===== config.mk =====
export PLATFORM = asap7
export DESIGN_NAME = key_debounce_multi
export DESIGN_NICKNAME = d
export VERILOG_FILES = /design/src/rtl/key_debounce_multi.sv
export SDC_FILE = /design/constraint.sdc
export NUM_CORES = 1
export LEC_CHECK = 0
export BUFFER_PORTS_ARGS = -buffer_cell BUFx2_ASAP7_75t_R
export CORE_ASPECT_RATIO = 1.75
export CORE_MARGIN = 1
export CORE_UTILIZATION = 60
export CORNER = BC
export DETAILED_ROUTE_END_ITERATION = 10
export GPL_TIMING_DRIVEN = 0
export HOLD_SLACK_MARGIN = 5.0
export PLACE_DENSITY = 0.8
export SETUP_SLACK_MARGIN = 30.0
export SYNTH_ARGS = -nofsm -noshare
export SYNTH_HDL_FRONTEND = slang
export SYNTH_SLANG_ARGS = --single-unit

===== constraint.sdc =====
# times in ps, capacitances in fF
create_clock -name clk -period 300 [get_ports clk]
set_clock_uncertainty 15 [all_clocks]
set_input_delay 15 -clock clk [delete_from_list [all_inputs] [get_ports clk]]
set_output_delay 15 -clock clk [all_outputs]
set_load 1 [all_outputs]

===== src/rtl/key_debounce_multi.sv =====
// Multi-channel push-button conditioner: synchroniser, symmetric debounce,
// level output plus press/release/long/auto-repeat pulses per key.
//
// state      | meaning
// -----------+------------------------------------------------------------
// ST_IDLE    | key released (debounced level 0)
// ST_PRESSED | key held, hold_cnt counting toward the long-press threshold
// ST_LONG    | long press reached, rep_cnt pacing auto-repeat pulses
module key_debounce_multi #(
   parameter int N_KEYS     = 4,
   parameter int DEB_CNT    = 1_000_000,
   parameter int LONG_CYC   = 50_000_000,
   parameter int REPEAT_CYC = 10_000_000,
   parameter bit REPEAT_EN  = 1'b1,
   parameter bit ACTIVE_LOW = 1'b1
) (
   input  logic              clk,
   input  logic              rst,
   input  logic [N_KEYS-1:0] key,
   output logic [N_KEYS-1:0] key_state,
   output logic [N_KEYS-1:0] press_pulse,
   output logic [N_KEYS-1:0] release_pulse,
   output logic [N_KEYS-1:0] long_pulse,
   output logic [N_KEYS-1:0] repeat_pulse,
   output logic              any_press
);

   localparam int DEB_W    = $clog2(DEB_CNT);
   localparam int HOLD_MAX = (LONG_CYC > REPEAT_CYC) ? LONG_CYC : REPEAT_CYC;
   localparam int HOLD_W   = $clog2(HOLD_MAX);

   localparam logic [DEB_W-1:0]  DEB_LAST  = DEB_W'(DEB_CNT - 1);
   localparam logic [HOLD_W-1:0] LONG_LAST = HOLD_W'(LONG_CYC - 1);
   localparam logic [HOLD_W-1:0] REP_LAST  = HOLD_W'(REPEAT_CYC - 1);
   localparam logic              RAW_IDLE  = ACTIVE_LOW;

   typedef enum logic [1:0] {
      ST_IDLE    = 2'd0,
      ST_PRESSED = 2'd1,
      ST_LONG    = 2'd2
   } key_st_t;

   for (genvar i = 0; i < N_KEYS; i++) begin : g_key
      logic              sync1, sync2, s;
      logic              lvl, lvl_nxt, accept;
      logic [DEB_W-1:0]  deb_cnt, deb_cnt_nxt;
      logic [HOLD_W-1:0] hold_cnt, hold_cnt_nxt;
      logic [HOLD_W-1:0] rep_cnt, rep_cnt_nxt;
      key_st_t           state, state_nxt;
      logic              press_q, release_q, long_q, repeat_q;
      logic              press_nxt, release_nxt, long_nxt, repeat_nxt;

      always_ff @(posedge clk or negedge rst) begin
         if (!rst) begin
            sync1 <= RAW_IDLE;
            sync2 <= RAW_IDLE;
         end else begin
            sync1 <= key[i];
            sync2 <= sync1;
         end
      end

      assign s      = sync2 ^ ACTIVE_LOW;
      assign accept = (s != lvl) && (deb_cnt == DEB_LAST);

      // Counters advance only while the synchronised input agrees with the
      // pressed level, so a release bounce freezes long/repeat timing.
      always_comb begin
         deb_cnt_nxt  = '0;
         lvl_nxt      = lvl;
         state_nxt    = state;
         hold_cnt_nxt = hold_cnt;
         rep_cnt_nxt  = rep_cnt;
         press_nxt    = 1'b0;
         release_nxt  = 1'b0;
         long_nxt     = 1'b0;
         repeat_nxt   = 1'b0;
         if ((s != lvl) && !accept) deb_cnt_nxt = deb_cnt + DEB_W'(1);
         if (accept) lvl_nxt = ~lvl;
         case (state)
            ST_IDLE: begin
               if (accept) begin
                  state_nxt    = ST_PRESSED;
                  hold_cnt_nxt = '0;
                  rep_cnt_nxt  = '0;
                  press_nxt    = 1'b1;
               end
            end
            ST_PRESSED: begin
               if (accept) begin
                  state_nxt    = ST_IDLE;
                  hold_cnt_nxt = '0;
                  rep_cnt_nxt  = '0;
                  release_nxt  = 1'b1;
               end else if (s) begin
                  if (hold_cnt == LONG_LAST) begin
                     state_nxt   = ST_LONG;
                     rep_cnt_nxt = '0;
                     long_nxt    = 1'b1;
                  end else begin
                     hold_cnt_nxt = hold_cnt + HOLD_W'(1);
                  end
               end
            end
            ST_LONG: begin
               if (accept) begin
                  state_nxt    = ST_IDLE;
                  hold_cnt_nxt = '0;
                  rep_cnt_nxt  = '0;
                  release_nxt  = 1'b1;
               end else if (s && REPEAT_EN) begin
                  if (rep_cnt == REP_LAST) begin
                     rep_cnt_nxt = '0;
                     repeat_nxt  = 1'b1;
                  end else begin
                     rep_cnt_nxt = rep_cnt + HOLD_W'(1);
                  end
               end
            end
            default: begin
               state_nxt    = ST_IDLE;
               hold_cnt_nxt = '0;
               rep_cnt_nxt  = '0;
            end
         endcase
      end

      always_ff @(posedge clk or negedge rst) begin
         if (!rst) begin
            state     <= ST_IDLE;
            lvl       <= 1'b0;
            deb_cnt   <= '0;
            hold_cnt  <= '0;
            rep_cnt   <= '0;
            press_q   <= 1'b0;
            release_q <= 1'b0;
            long_q    <= 1'b0;
            repeat_q  <= 1'b0;
         end else begin
            state     <= state_nxt;
            lvl       <= lvl_nxt;
            deb_cnt   <= deb_cnt_nxt;
            hold_cnt  <= hold_cnt_nxt;
            rep_cnt   <= rep_cnt_nxt;
            press_q   <= press_nxt;
            release_q <= release_nxt;
            long_q    <= long_nxt;
            repeat_q  <= repeat_nxt;
         end
      end

      assign key_state[i]     = lvl;
      assign press_pulse[i]   = press_q;
      assign release_pulse[i] = release_q;
      assign long_pulse[i]    = long_q;
      assign repeat_pulse[i]  = repeat_q;
   end

   always_ff @(posedge clk or negedge rst) begin
      if (!rst) any_press <= 1'b0;
      else      any_press <= |press_pulse;
   end

endmodule


# After elaboration in Yosys (flattened, before gate mapping)
# Index checks and enable logic that the tools add are counted.
[op_classes]
bitwise_logic = 8
n_reduce_logical = 37
mux = 120
add_sub_neg = 12
eq_ne = 52
[ops]
columns = ["cell", "n"]
rows = [
  ["2-to-1 mux 26 bit", 40],
  ["one-hot mux 26 bit (3 select lines)", 4],
  ["adder 26 x 1 -> 26 bit, second input constant", 8],
  ["one-hot mux 26 bit (2 select lines)", 4],
  ["== test 26 x 24 -> 1 bit, second input constant", 4],
  ["== test 26 bit, second input constant", 4],
  ["adder 20 x 1 -> 20 bit, second input constant", 4],
  ["== test 20 bit, second input constant", 4],
  ["2-to-1 mux 20 bit", 4],
  ["inequality test 3 bit, second input constant", 16],
  ["2-to-1 mux 1 bit", 44],
  ["2-to-1 mux 2 bit", 20],
  ["AND reduction 4 bit", 8],
  ["one-hot mux 2 bit (3 select lines)", 4],
  ["inequality test 2 bit, second input constant", 8],
  ["OR reduction 2 bit", 8],
  ["AND reduction 3 bit", 4],
  ["== test 2 x 1 -> 1 bit, second input constant", 4],
  ["== test 2 bit, second input constant", 4],
  ["logical AND 1 bit", 8],
  ["zero test 2 bit", 4],
  ["inequality test 2 x 1 -> 1 bit, second input constant", 4],
  ["inverter 1 bit", 8],
  ["zero test 1 bit", 4],
  ["2 further kinds", 5],
]
[totals]
reg_bits = 325
in_bits = 6
out_inout_bits = 21
elab_cells = 274

# Logic depth before layout (Yosys ltp)
# Gate-level depths: netlist of the first run.
[logic_depth]
word_depth = 6
depth_mapped = 9
mapped_depth_nobuf = 6

# Least setup slack after synthesis of the first run
# Ideal clock, no wire load.
[synth_path]
kind = "reg2reg"
start = "register g_key[2].deb_cnt[1]"
end = "register g_key[2].deb_cnt[17]"
slack_ps = 13.9
n_path_buf = 1
synth_period_minus_slack_ps = 286.1
path_stages_with_launch = 8
setup_ps = 14.6
t_required_ps = 270.4
t_arrival_ps = 256.4
cell_sequence = "DFFASRHQNx1 OR5x1 OR5x1 BUFx2 OR4x1 OR3x1 XOR2x2 AND2x2"
[synth_between]
elab_chain_cells = 5
elab_cells_between_ends = 6
cone_classes = "add/sub: 1; eq/ne: 1; mux: 1; reduce/logical: 3"
[synth_rtl]
columns = ["item", "line", "text"]
rows = [
  ["start, declared", "46", "logic [DEB_W-1:0] deb_cnt, deb_cnt_nxt;"],
  ["start signal, assigned", "142", "deb_cnt <= deb_cnt_nxt;"],
  ["parallel branches: the longest is 4 deep, another holds adder 20 x 1 -> 20 bit", "--", ""],
  ["2-to-1 mux 20 bit (*)", "78", "if ((s != lvl) && !accept) deb_cnt_nxt = deb_cnt + DEB_W'(1);"],
  ["via g_key[2].deb_cnt_nxt[17]", "46", ""],
]
# Mark *: on every way through the listed nets, which the timed path passes.
# A chain may end at the register's enable or synchronous reset.

# Worst setup path in the final report of the first run
[layout_path]
start = "register g_key[1].hold_cnt[2]"
end = "register g_key[1].rep_cnt[1]"
[layout_between]
elab_chain_cells = 3
[layout_rtl]
columns = ["item", "line", "text"]
rows = [
  ["start, declared", "47", "logic [HOLD_W-1:0] hold_cnt, hold_cnt_nxt;"],
  ["start signal, assigned", "143", "hold_cnt <= hold_cnt_nxt;"],
  ["== test 26 bit", "96", "if (hold_cnt == LONG_LAST) begin"],
  ["inequality test 3 bit (no source line)", "--", ""],
  ["AND reduction 4 bit (no source line)", "--", ""],
  ["end signal, assigned", "144", "rep_cnt <= rep_cnt_nxt;"],
  ["end, declared", "48", "logic [HOLD_W-1:0] rep_cnt, rep_cnt_nxt;"],
]
# Every way passes these cells.

==> results of run 1 <==
==> worst min path at each step <==
stage,endpoint,slack [ps],cells after the start
final,g_key[1].sync1,14,8
after global routing,g_key[3].sync1,13,8
after CTS,g_key[1].sync1,9,8
after detailed placement,g_key[2].sync1,1,1
after global placement,g_key[2].sync1,1,1
after floorplan,g_key[0].sync1,-26,0
==> state kept, by name, indices dropped and copies added (netlist names) <==
signal,count
g_key.state,8
g_key.release_q,4
g_key.long_q,4
any_press,1
g_key.sync1,4
g_key.sync2,4
g_key.hold_cnt,104
g_key.rep_cnt,104
g_key.press_q,4
g_key.deb_cnt,80
g_key.lvl,4
g_key.repeat_q,4
==> layout make-up <==
class / count / area share [%]
multi-input cells: 1311 / 42.39
flip-flops and latches: 325 / 38.20
repair buffers: 209 / 5.809
tie cells: 325 / 4.408
plain buffers: 98 / 2.771
inverters: 179 / 2.428
well taps: 208 / 1.881
clock buffers: 18 / 1.628
clock inverters: 11 / 0.4837
==> routing by layer <==
layer	track usage, %	routed length [um]
M7	0	0
M6	0	0
M5	1.826	99
M4	1.086	362
M3	28.72	3324
M2	23.52	1727
==> kinds of logic after synthesis <==
family                 after synthesis
AO/OA/AOI/OAI                      445
XOR/XNOR                            30
buffers and inverters              277
flip-flops                         325
other                                1
AND/OR/NAND/NOR                    836
==> power breakdown <==
group	internal, W	total (W)	switching, W
Combinational	0.0000365	0.000134	0.0000976
Clock	0.000526	0.00114	0.000611
Sequential	0.000901	0.000905	0.00000406
Total	0.00146	0.00218	0.000712
==> synthesized netlist by cell type (16+ instances only) <==
master,number
AND2x2,69
AND3x1,124
AND4x1,41
AND5x1,24
AO21x1,104
AO32x1,19
AOI21x1,40
BUFx2,83
DFFASRHQNx1,325
INVx1,179
NAND2x1,105
NOR2x1,96
NOR3x1,16
OA211x2,28
OA21x2,84
OAI21x1,85
OAI22x1,35
OR2x2,78
OR3x1,145
OR4x1,84
OR5x1,37
XNOR2x2,16
==> worst min-delay path, stage by stage <==
cell	delay, ps
BUFx2	10
BUFx2	12
BUFx2	12
BUFx2	12
BUFx2	12
BUFx2	12
BUFx2	12
BUFx2	12
==> stage by stage <==
step | total power [W] | std cells | hold WS [ps]
5_1_grt | 0.002228 | 2684 | 13.19
6_report | 0.002176 | 2684 | 13.96
3_5_place_dp | 0.001041 | 2474 | 1.110
4_1_cts | 0.002180 | 2616 | 9.373
2_1_floorplan | 0.0009989 | 2238 | -25.79
3_3_place_gp | 0.001036 | 2472 | 1.107
==> timing repair <==
action	in CTS	in global routing
gates cloned	4	5
hold buffers	34	0
setup buffers	75	63
endpoints found under the hold margin	124	0
pin swaps	28	47
setup endpoints to repair	201	141
==> flow_metrics.tcl, run 1 <==
set metrics [dict create \
    multi_input_area_sq_um 136.7 \
    drt-initial-drc-count 483 \
    critPathRequiredTime_ps 337 \
    worst_pin_slew_ps 353.6 \
    place_area_sq_um 296.4 \
    clk-insertion-delay-late_ps 68 \
    fp-row-count 104 \
    crit_path_end "g_key[1].rep_cnt[1]" \
    status "finished, violations left" \
    cts_tree "done" \
    synthDistinctLibCells 44 \
    drv_slew 57 \
    grt_use_total_pct 11.55 \
    crit_slowest_cell "DFFASRHQNx1" \
    p_per_area_nw_per_um2 6747 \
    clock-root-buffer "BUFx8" \
    cp-start-kind "flop" \
    yosys_warnings 1 \
    critPathKind "flop to flop" \
    num-fill-cells 2316 \
    path_depth 7 \
    min_path_type "input port to flop" \
    synth_xor_xnor_area_share_pct 1.762 \
    r2r_end "g_key[1].rep_cnt[1]" \
    areaGrowthSynthToFinish_pct 18.08 \
    die_h_um 30.22 \
    path_delay_family "simple AND/OR/NAND/NOR gates" \
    vias 20240 \
    cts_buffers 17 \
    max_freq_mhz 3629 \
    layout_common_cells "DFFASRHQNx1, TIEHIx1, INVx1" \
    core_area_sq_um 451.9 \
    fin_util_pct 71.37 \
    timing.final.crit_share_pct 91.86 \
    firstDrtPassIters 5 \
    setup-tns-final_ps 0 \
    setup_viol 0 \
    dp_slack_ps -7.179 \
    synth_fa_ha_area_share_pct 0 \
    overflow 0 \
    r2r_slack_ps 24 \
    routabilityCongestion 0.6009 \
    clock_sinks 325 \
    hpwl_mm 3.722 \
    syn_area_per_cell_sq_um 0.1427 \
    rsz0062_at_grt "yes" \
    seq_area_sq_um 123.2 \
    violations "max-slew violations" \
    wl_per_cell_um 2.054 \
    synth_simple_gate_area_share_pct 28.89 \
    nNetsFinal 2472 \
    die_area_sq_um 547.8 \
    drive_gt1_share_pct 27.99 \
    ant_nets 0 \
    p_leak_nw 177.4 \
    grt_max_degree 119 \
    endpoint_kind "flop" \
    routed_wl_mm 5.513 \
    final_cell_area_sq_um 322.5 \
    ys_seq_elements 325 \
    ir_drop_uv 9772 \
    synthTopCellsByArea "DFFASRHQNx1, OR3x1, AND3x1" \
    final_hold_viol_count 0 \
    die_w_um 18.13 \
    htreeDepth 1 \
    diodes 0 \
    min_from "key[1]" \
    synth_flop_cell "DFFASRHQNx1" \
    cp_max_fo 5 \
    crit_arrival_ps 312 \
    cts.clk_slew.worst_paths_ps 17 \
    synth_area_sq_um 273.1 \
    slew_headroom_pct -10.49 \
    cp_num_buf_inv 1 \
    start_util_pct 60.44 \
    grt_pass1_wl_mm 8.743 \
    synthDominantCellAreaShare_pct 45.11 \
    boundaryPins 27 \
    first_global_vias 18610 \
    yosysTopAreaCell "DFFASRHQNx1" \
    synth_comb_area_leader "simple AND/OR/NAND/NOR gates" \
    synth_cells 1914 \
    vias_per_cell 7.540 \
    r2r-start "g_key[1].hold_cnt[2]" \
    max_stage_delay_ps 51 \
    max_cap_viol_count 0 \
    rr_worst_depth 7 \
    ys_seq_area_share_pct 45.11 \
    synth_compound_area_share_pct 18.58 \
    finalWorstSetupSlack_ps 24.42 \
    async_reset_ff_share_pct 100.0 \
    crit_path_cell_trace "OR5x2 > OR4x1 > OR5x1 > NAND3x2 > BUFx3 > AND4x1 > AO21x2" \
    io_buffers 26 \
    period_minus_slack_ps 275.6 \
    cts_buffer_depth 3 \
    drc_errors 0 \
    startpoint "g_key[1].hold_cnt[2]" \
]
No activity file was read; power rests on OpenSTA's default activity.
==> run 2, diff against run 1 <==
ABC_AREA = 1   (was default)
PLACE_DENSITY = 0.79   (was 0.8)
==> run 2 against run 1 <==
  * The flow now finishes without violations
  * Area after synthesis up 32%
  * Utilization fell by 4.1 points
  * Total power increased by 0.48%
  * Synthesized cell count grew 49%
  * Final area increased by 24%
  * Global-route usage decreased by 0.41 points
  * Clock power barely moved
  * Hold slack got worse by 4.8 ps
  * Wire length increased by 17%
  * Worst setup slack got worse by 0.75 ps
  * Count of clock-buffer cells in the layout rose by 6
  * Cell count is 33% higher
  * Critical path type is now input port to async pin
  * Critical endpoint is now g_key[3].sync1
  * Largest cell class unchanged
  * Largest power group unchanged
==> flow_metrics.tcl, run 2 <==
set metrics [dict create \
    status "finished, final reports clean" \
    max_cap_viol_count 0 \
    start_util_pct 60.54 \
    max_freq_mhz 3619 \
    yosys_warnings 1 \
    rsz0062_at_grt "no" \
    fp-row-count 119 \
    crit_arrival_ps 307 \
    synthTopCellsByArea "DFFASRHQNx1, NAND2x1, NOR2x1" \
    die_area_sq_um 704.4 \
    boundaryPins 27 \
    worst_pin_slew_ps 294.7 \
    io_buffers 26 \
    ys_seq_area_share_pct 34.30 \
    synth_area_sq_um 359.2 \
    synth_flop_cell "DFFASRHQNx1" \
    vias 23490 \
    fin_util_pct 67.26 \
    grt_use_total_pct 11.14 \
    drc_errors 0 \
    final_common_cell "NAND2x1" \
    vias_per_cell 6.585 \
    htreeDepth 1 \
    overflow 0 \
    cts_tree "done" \
    cts_buffers 17 \
    nNetsFinal 3325 \
    syn_area_per_cell_sq_um 0.1259 \
    synth_cells 2853 \
    final_cell_area_sq_um 399.1 \
    slew_headroom_pct 7.897 \
    drv_slew 0 \
    routabilityCongestion 0.5897 \
    timing.final.crit_share_pct 92.11 \
    wl_per_cell_um 1.805 \
    dp_slack_ps 16.12 \
    drt-initial-drc-count 324 \
    period_minus_slack_ps 276.3 \
    final_hold_viol_count 0 \
    routed_wl_mm 6.440 \
    die_w_um 20.50 \
    holdWs_ps 9.139 \
    critPathRequiredTime_ps 331 \
    firstDrtPassIters 4 \
    clock-root-buffer "BUFx8" \
    cp-start-kind "input port" \
    die_h_um 34.37 \
    diodes 0 \
    ant_nets 0 \
    drive_gt1_share_pct 16.97 \
    finalWorstSetupSlack_ps 23.67 \
    first_global_vias 23270 \
    ir_drop_uv 4472 \
    areaGrowthSynthToFinish_pct 11.11 \
    synth_most_common_cell "NAND2x1" \
    p_leak_nw 206.5 \
    cp_max_fo 84 \
    synthDominantCellAreaShare_pct 34.30 \
    cts.clk_slew.worst_paths_ps 15 \
    clk-insertion-delay-late_ps 69 \
    dp_cells 3444 \
    cts_buffer_depth 3 \
    layout_common_cells "NAND2x1, INVx1, NOR2x1" \
    ys_seq_elements 325 \
    instances_no_fill 3567 \
    critPathKind "input port to async pin" \
    synth_commonest_cells "NAND2x1, NOR2x1, INVx1" \
    p_per_area_nw_per_um2 5477 \
    core_area_sq_um 593.4 \
    async_reset_ff_share_pct 100.0 \
    grt_max_degree 99 \
    endpoint_kind "async pin" \
    place_area_sq_um 383.3 \
    yosysTopAreaCell "DFFASRHQNx1" \
    grt_pass1_wl_mm 10.69 \
    hpwl_mm 5.002 \
    synthDistinctLibCells 35 \
    setup_viol 0 \
    top_regs "g_key.hold_cnt x104, g_key.rep_cnt x104, g_key.deb_cnt x80" \
    clock_sinks 325 \
    min_path_type "input port to async pin" \
]
run 2: cells by family after synthesis:
group | synth area share [%]
and+or+nand+nor | 40.46
buffers and inverters | 7.298
AOI/OAI and AO/OA | 11.48
DFF | 34.30
xor gates and xnor gates | 6.299
adders and majority gates | 0.1461
other | 0.01218
run 2: final cells by class:
type,count,area [sq um]
tie cells,325,14.22
well taps,238,6.940
multi-input cells,2023,210.8
repair buffers,123,10.83
clock buffers,24,5.992
plain buffers,94,8.340
fillers,3136,194.2
clock inverters,5,0.7582
flip-flops and latches,325,123.2
inverters,410,18.04
run 2: metrics by stage:
| step | total power, W | setup TNS, ps |
|---|---|---|
| detailed placement | 0.001043 | 0 |
| floorplan | 0.0009988 | 0 |
| global placement | 0.001037 | -49173 |
| CTS | 0.002200 | 0 |
| global route | 0.002250 | 0 |
| finish | 0.002186 | 0 |
run 2: final timing paths:
kind	from	endpoint	slack, ps	cells past startpoint
setup / recovery	rst	g_key[3].sync1	24	7
hold / removal	rst	g_key[0].hold_cnt[24]	9	5
setup reg to reg	g_key[3].hold_cnt[16]	g_key[3].hold_cnt[5]	37	11
hold reg to reg	g_key[3].sync1	g_key[3].sync2	15	1
max in group clk	g_key[3].hold_cnt[16]	g_key[3].hold_cnt[5]	37	11
min in group clk	key[1]	g_key[1].sync1	12	8
run 2: report_power, final:
group | internal, W | switching (W) | total (W)
combinational | 0.0000290 | 0.0000969 | 0.000126
sequential | 0.000900 | 0.00000700 | 0.000907
clock | 0.000567 | 0.000586 | 0.00115
total | 0.00150 | 0.000690 | 0.00219
run 2: what timing repair did:
| action | 4_1_cts | 5_1_grt |
|---|---|---|
| endpoints found under the setup margin | 177 | 136 |
| hold endpoints to repair | 242 | 0 |
| hold buffers | 32 | 0 |
| resized for setup | 10 | 14 |
| pin swaps | 11 | 10 |
| setup buffers | 23 | 39 |
run 2: routing by layer:
layer / vias to the layer above / track usage [%] / routed length (um)
M6: 0 / 0 / 0
M5: 0 / 1.499 / 99
M7: - / 0 / 0
M1: 9404 / - / -
M4: 78 / 0.8928 / 276
M2: 13260 / 20.87 / 1982
M3: 750 / 29.40 / 4081
run 2: critical path, cell delays in order:
cell	delay [ps]
BUFx2	10
BUFx2	12
BUFx2	12
BUFx8	15
BUFx2	71
BUFx16f	41
BUFx16f	32
==> run 3, diff against run 2 <==
--- a/config.mk
+++ b/config.mk
@@ -12,4 +12,5 @@
 export CORE_UTILIZATION = 60
 export CORNER = BC
+export CTS_BUF_LIST = BUFx8_ASAP7_75t_R
 export DETAILED_ROUTE_END_ITERATION = 10
 export GPL_TIMING_DRIVEN = 0
@@ -20,2 +21,3 @@
 export SYNTH_HDL_FRONTEND = slang
 export SYNTH_SLANG_ARGS = --single-unit
+export TNS_END_PERCENT = 10
--- a/constraint.sdc
+++ b/constraint.sdc
@@ -4,3 +4,3 @@
 set_input_delay 15 -clock clk [delete_from_list [all_inputs] [get_ports clk]]
 set_output_delay 15 -clock clk [all_outputs]
-set_load 1 [all_outputs]
+set_load 5 [all_outputs]
==> run 3 against run 2 <==
  * Total power grew 7.0%
  * Critical path type is now flop to flop
  * Sequential power is 0.4% higher
  * Critical endpoint is now g_key[2].rep_cnt[11]
  * Worst setup slack better by 8.7 ps
  * Die area unchanged
  * Highest routed layer unchanged
  * Via count about the same
==> flow_metrics.tcl, run 3 (synthesized netlist as in run 2, its figures left out) <==
set metrics [dict create \
    cts_buffer_depth 3 \
    core_area_sq_um 593.4 \
    nNetsFinal 3330 \
    routabilityCongestion 0.5897 \
    grt_use_total_pct 11.30 \
    cts.clk_slew.worst_paths_ps 12 \
    grt_max_degree 99 \
    grt_pass1_wl_mm 10.73 \
    drive_gt1_share_pct 16.99 \
    switching_share_pct 30.42 \
    hpwl_mm 5.002 \
    startpoint "g_key[2].rep_cnt[1]" \
    final_common_cell "NAND2x1" \
    clock_sinks 325 \
    vias 23470 \
    min_path_type "input port to async pin" \
    cts_tree "done" \
    worst_pin_slew_ps 300.6 \
    drv_slew 0 \
    rr_worst_depth 9 \
    areaGrowthSynthToFinish_pct 11.28 \
    drt-initial-drc-count 329 \
    r2r-start "g_key[2].rep_cnt[1]" \
    status "finished, final reports clean" \
    cts_buffers 38 \
    p_int_w 0.001627 \
    crit_path_end "g_key[2].rep_cnt[11]" \
    total_power_w 0.002338 \
    die_area_sq_um 704.4 \
    die_h_um 34.37 \
    cp_max_fo 10 \
    overflow 0 \
    period_minus_slack_ps 267.6 \
    holdWs_ps 1.082 \
    crit_arrival_ps 301 \
    clk-insertion-delay-late_ps 66 \
    power_frac_comb_pct 5.4 \
    fp-row-count 119 \
    routed_wl_mm 6.458 \
    start_util_pct 60.54 \
    first_global_vias 23370 \
    cp-start-kind "flop" \
    top_regs "g_key.hold_cnt x104, g_key.rep_cnt x104, g_key.deb_cnt x80" \
    p_clk_share_pct 55.7 \
    ant_nets 0 \
    endpoint_kind "flop" \
    vias_per_cell 6.540 \
    htreeDepth 2 \
    final_hold_viol_count 0 \
    p_leak_nw 204.9 \
    boundaryPins 27 \
    io_buffers 26 \
    critPathKind "flop to flop" \
    wl_per_cell_um 1.800 \
    seq_power_share_pct 39.0 \
    max_cap_viol_count 0 \
    die_w_um 20.50 \
    max_freq_mhz 3737 \
    critPathRequiredTime_ps 334 \
    setup_viol 0 \
    diodes 0 \
    rsz0062_at_grt "yes" \
    r2r_end "g_key[2].rep_cnt[11]" \
    slew_headroom_pct 6.053 \
    switchingPower_w 0.0007113 \
    ir_drop_uv 3684 \
    p_per_area_nw_per_um2 5850 \
    layout_common_cells "NAND2x1, INVx1, NOR2x1" \
    r2r_slack_ps 32 \
    clock-root-buffer "BUFx8" \
    firstDrtPassIters 6 \
    drc_errors 0 \
    timing.final.crit_share_pct 89.20 \
    num-fill-cells 3153 \
]
[run 3: cell count changes in the layout (fill, tap and decap cells not counted), sizes merged]
cell     before  now
BUF         241  246
INV         414  431
CKINVDC       1    0
[run 3: power groups by stage]
stage,Sequential [W],Clock (W),Combinational [W]
final,0.000911,0.00130,0.000126
after detailed placement,0.000933,0,0.000110
after global placement,0.000934,0,0.000103
after global routing,0.000910,0.00137,0.000135
after floorplan,0.000932,0,0.0000667
after CTS,0.000912,0.00132,0.000120
[run 3: critical path, cell delays in order, from the launching register on]
cell         delay, ps
DFFASRHQNx1         52
NOR2x2              21
NAND2x1             23
NOR2x1              26
INVx1               16
NOR3x1              19
NOR2x2              19
BUFx2               34
NAND2x1             11
OAI21x1             10
[run 3: per-layer routing]
layer  up-vias  routed length [um]  global-route usage, %
M7           -                   0                      0
M6           0                   0                      0
M5           0                 138                  2.076
M4         110                 311                  1.516
M3         786                4043                  29.36
M2       13140                1965                  20.65
M1        9430                   -                      -
[run 3: what timing repair did]
| action | in CTS | in global routing |
|---|---|---|
| hold buffers | 31 | 1 |
| hold endpoints to repair | 242 | 1 |
| setup buffers | 8 | 38 |
| pin swaps | 4 | 14 |
| setup endpoints to repair | 155 | 196 |
| resized for setup | 2 | 19 |
[run 3: layout make-up]
type	count	area, sq um	share of cell area (%)
inverters	410	18.04	4.512
multi-input cells	2023	210.7	52.71
flip-flops and latches	325	123.2	30.82
plain buffers	94	8.325	2.083
well taps	238	6.940	1.736
clock buffers	45	7.873	1.970
clock inverters	21	1.064	0.2663
repair buffers	107	9.375	2.345
tie cells	325	14.22	3.556
[run 3: worst min path at each step]
stage	from	endpoint	slack (ps)	depth (start not counted)
4_1_cts	rst	g_key[0].hold_cnt[17]	8	4
6_report	rst	g_key[0].hold_cnt[24]	1	4
3_5_place_dp	key[0]	g_key[0].sync1	1	1
5_1_grt	rst	g_key[0].hold_cnt[24]	5	4
2_1_floorplan	rst	g_key[0].sync1	-26	0
3_3_place_gp	key[3]	g_key[3].sync1	1	1
[run 3: per-stage QoR]
step | setup TNS [ps] | instance area, sq um | setup slack (ps) | cells | utilization (%)
after global placement | -49173 | 382.2 | -348.2 | 3441 | 64.41
after global routing | 0 | 399.7 | 24.26 | 3588 | 67.36
final | 0 | 399.7 | 32.41 | 3588 | 67.36
after detailed placement | 0 | 383.3 | 16.12 | 3444 | 64.59
after CTS | 0 | 395.3 | 18.98 | 3549 | 66.62
after floorplan | 0 | 373.4 | 45.29 | 3177 | -
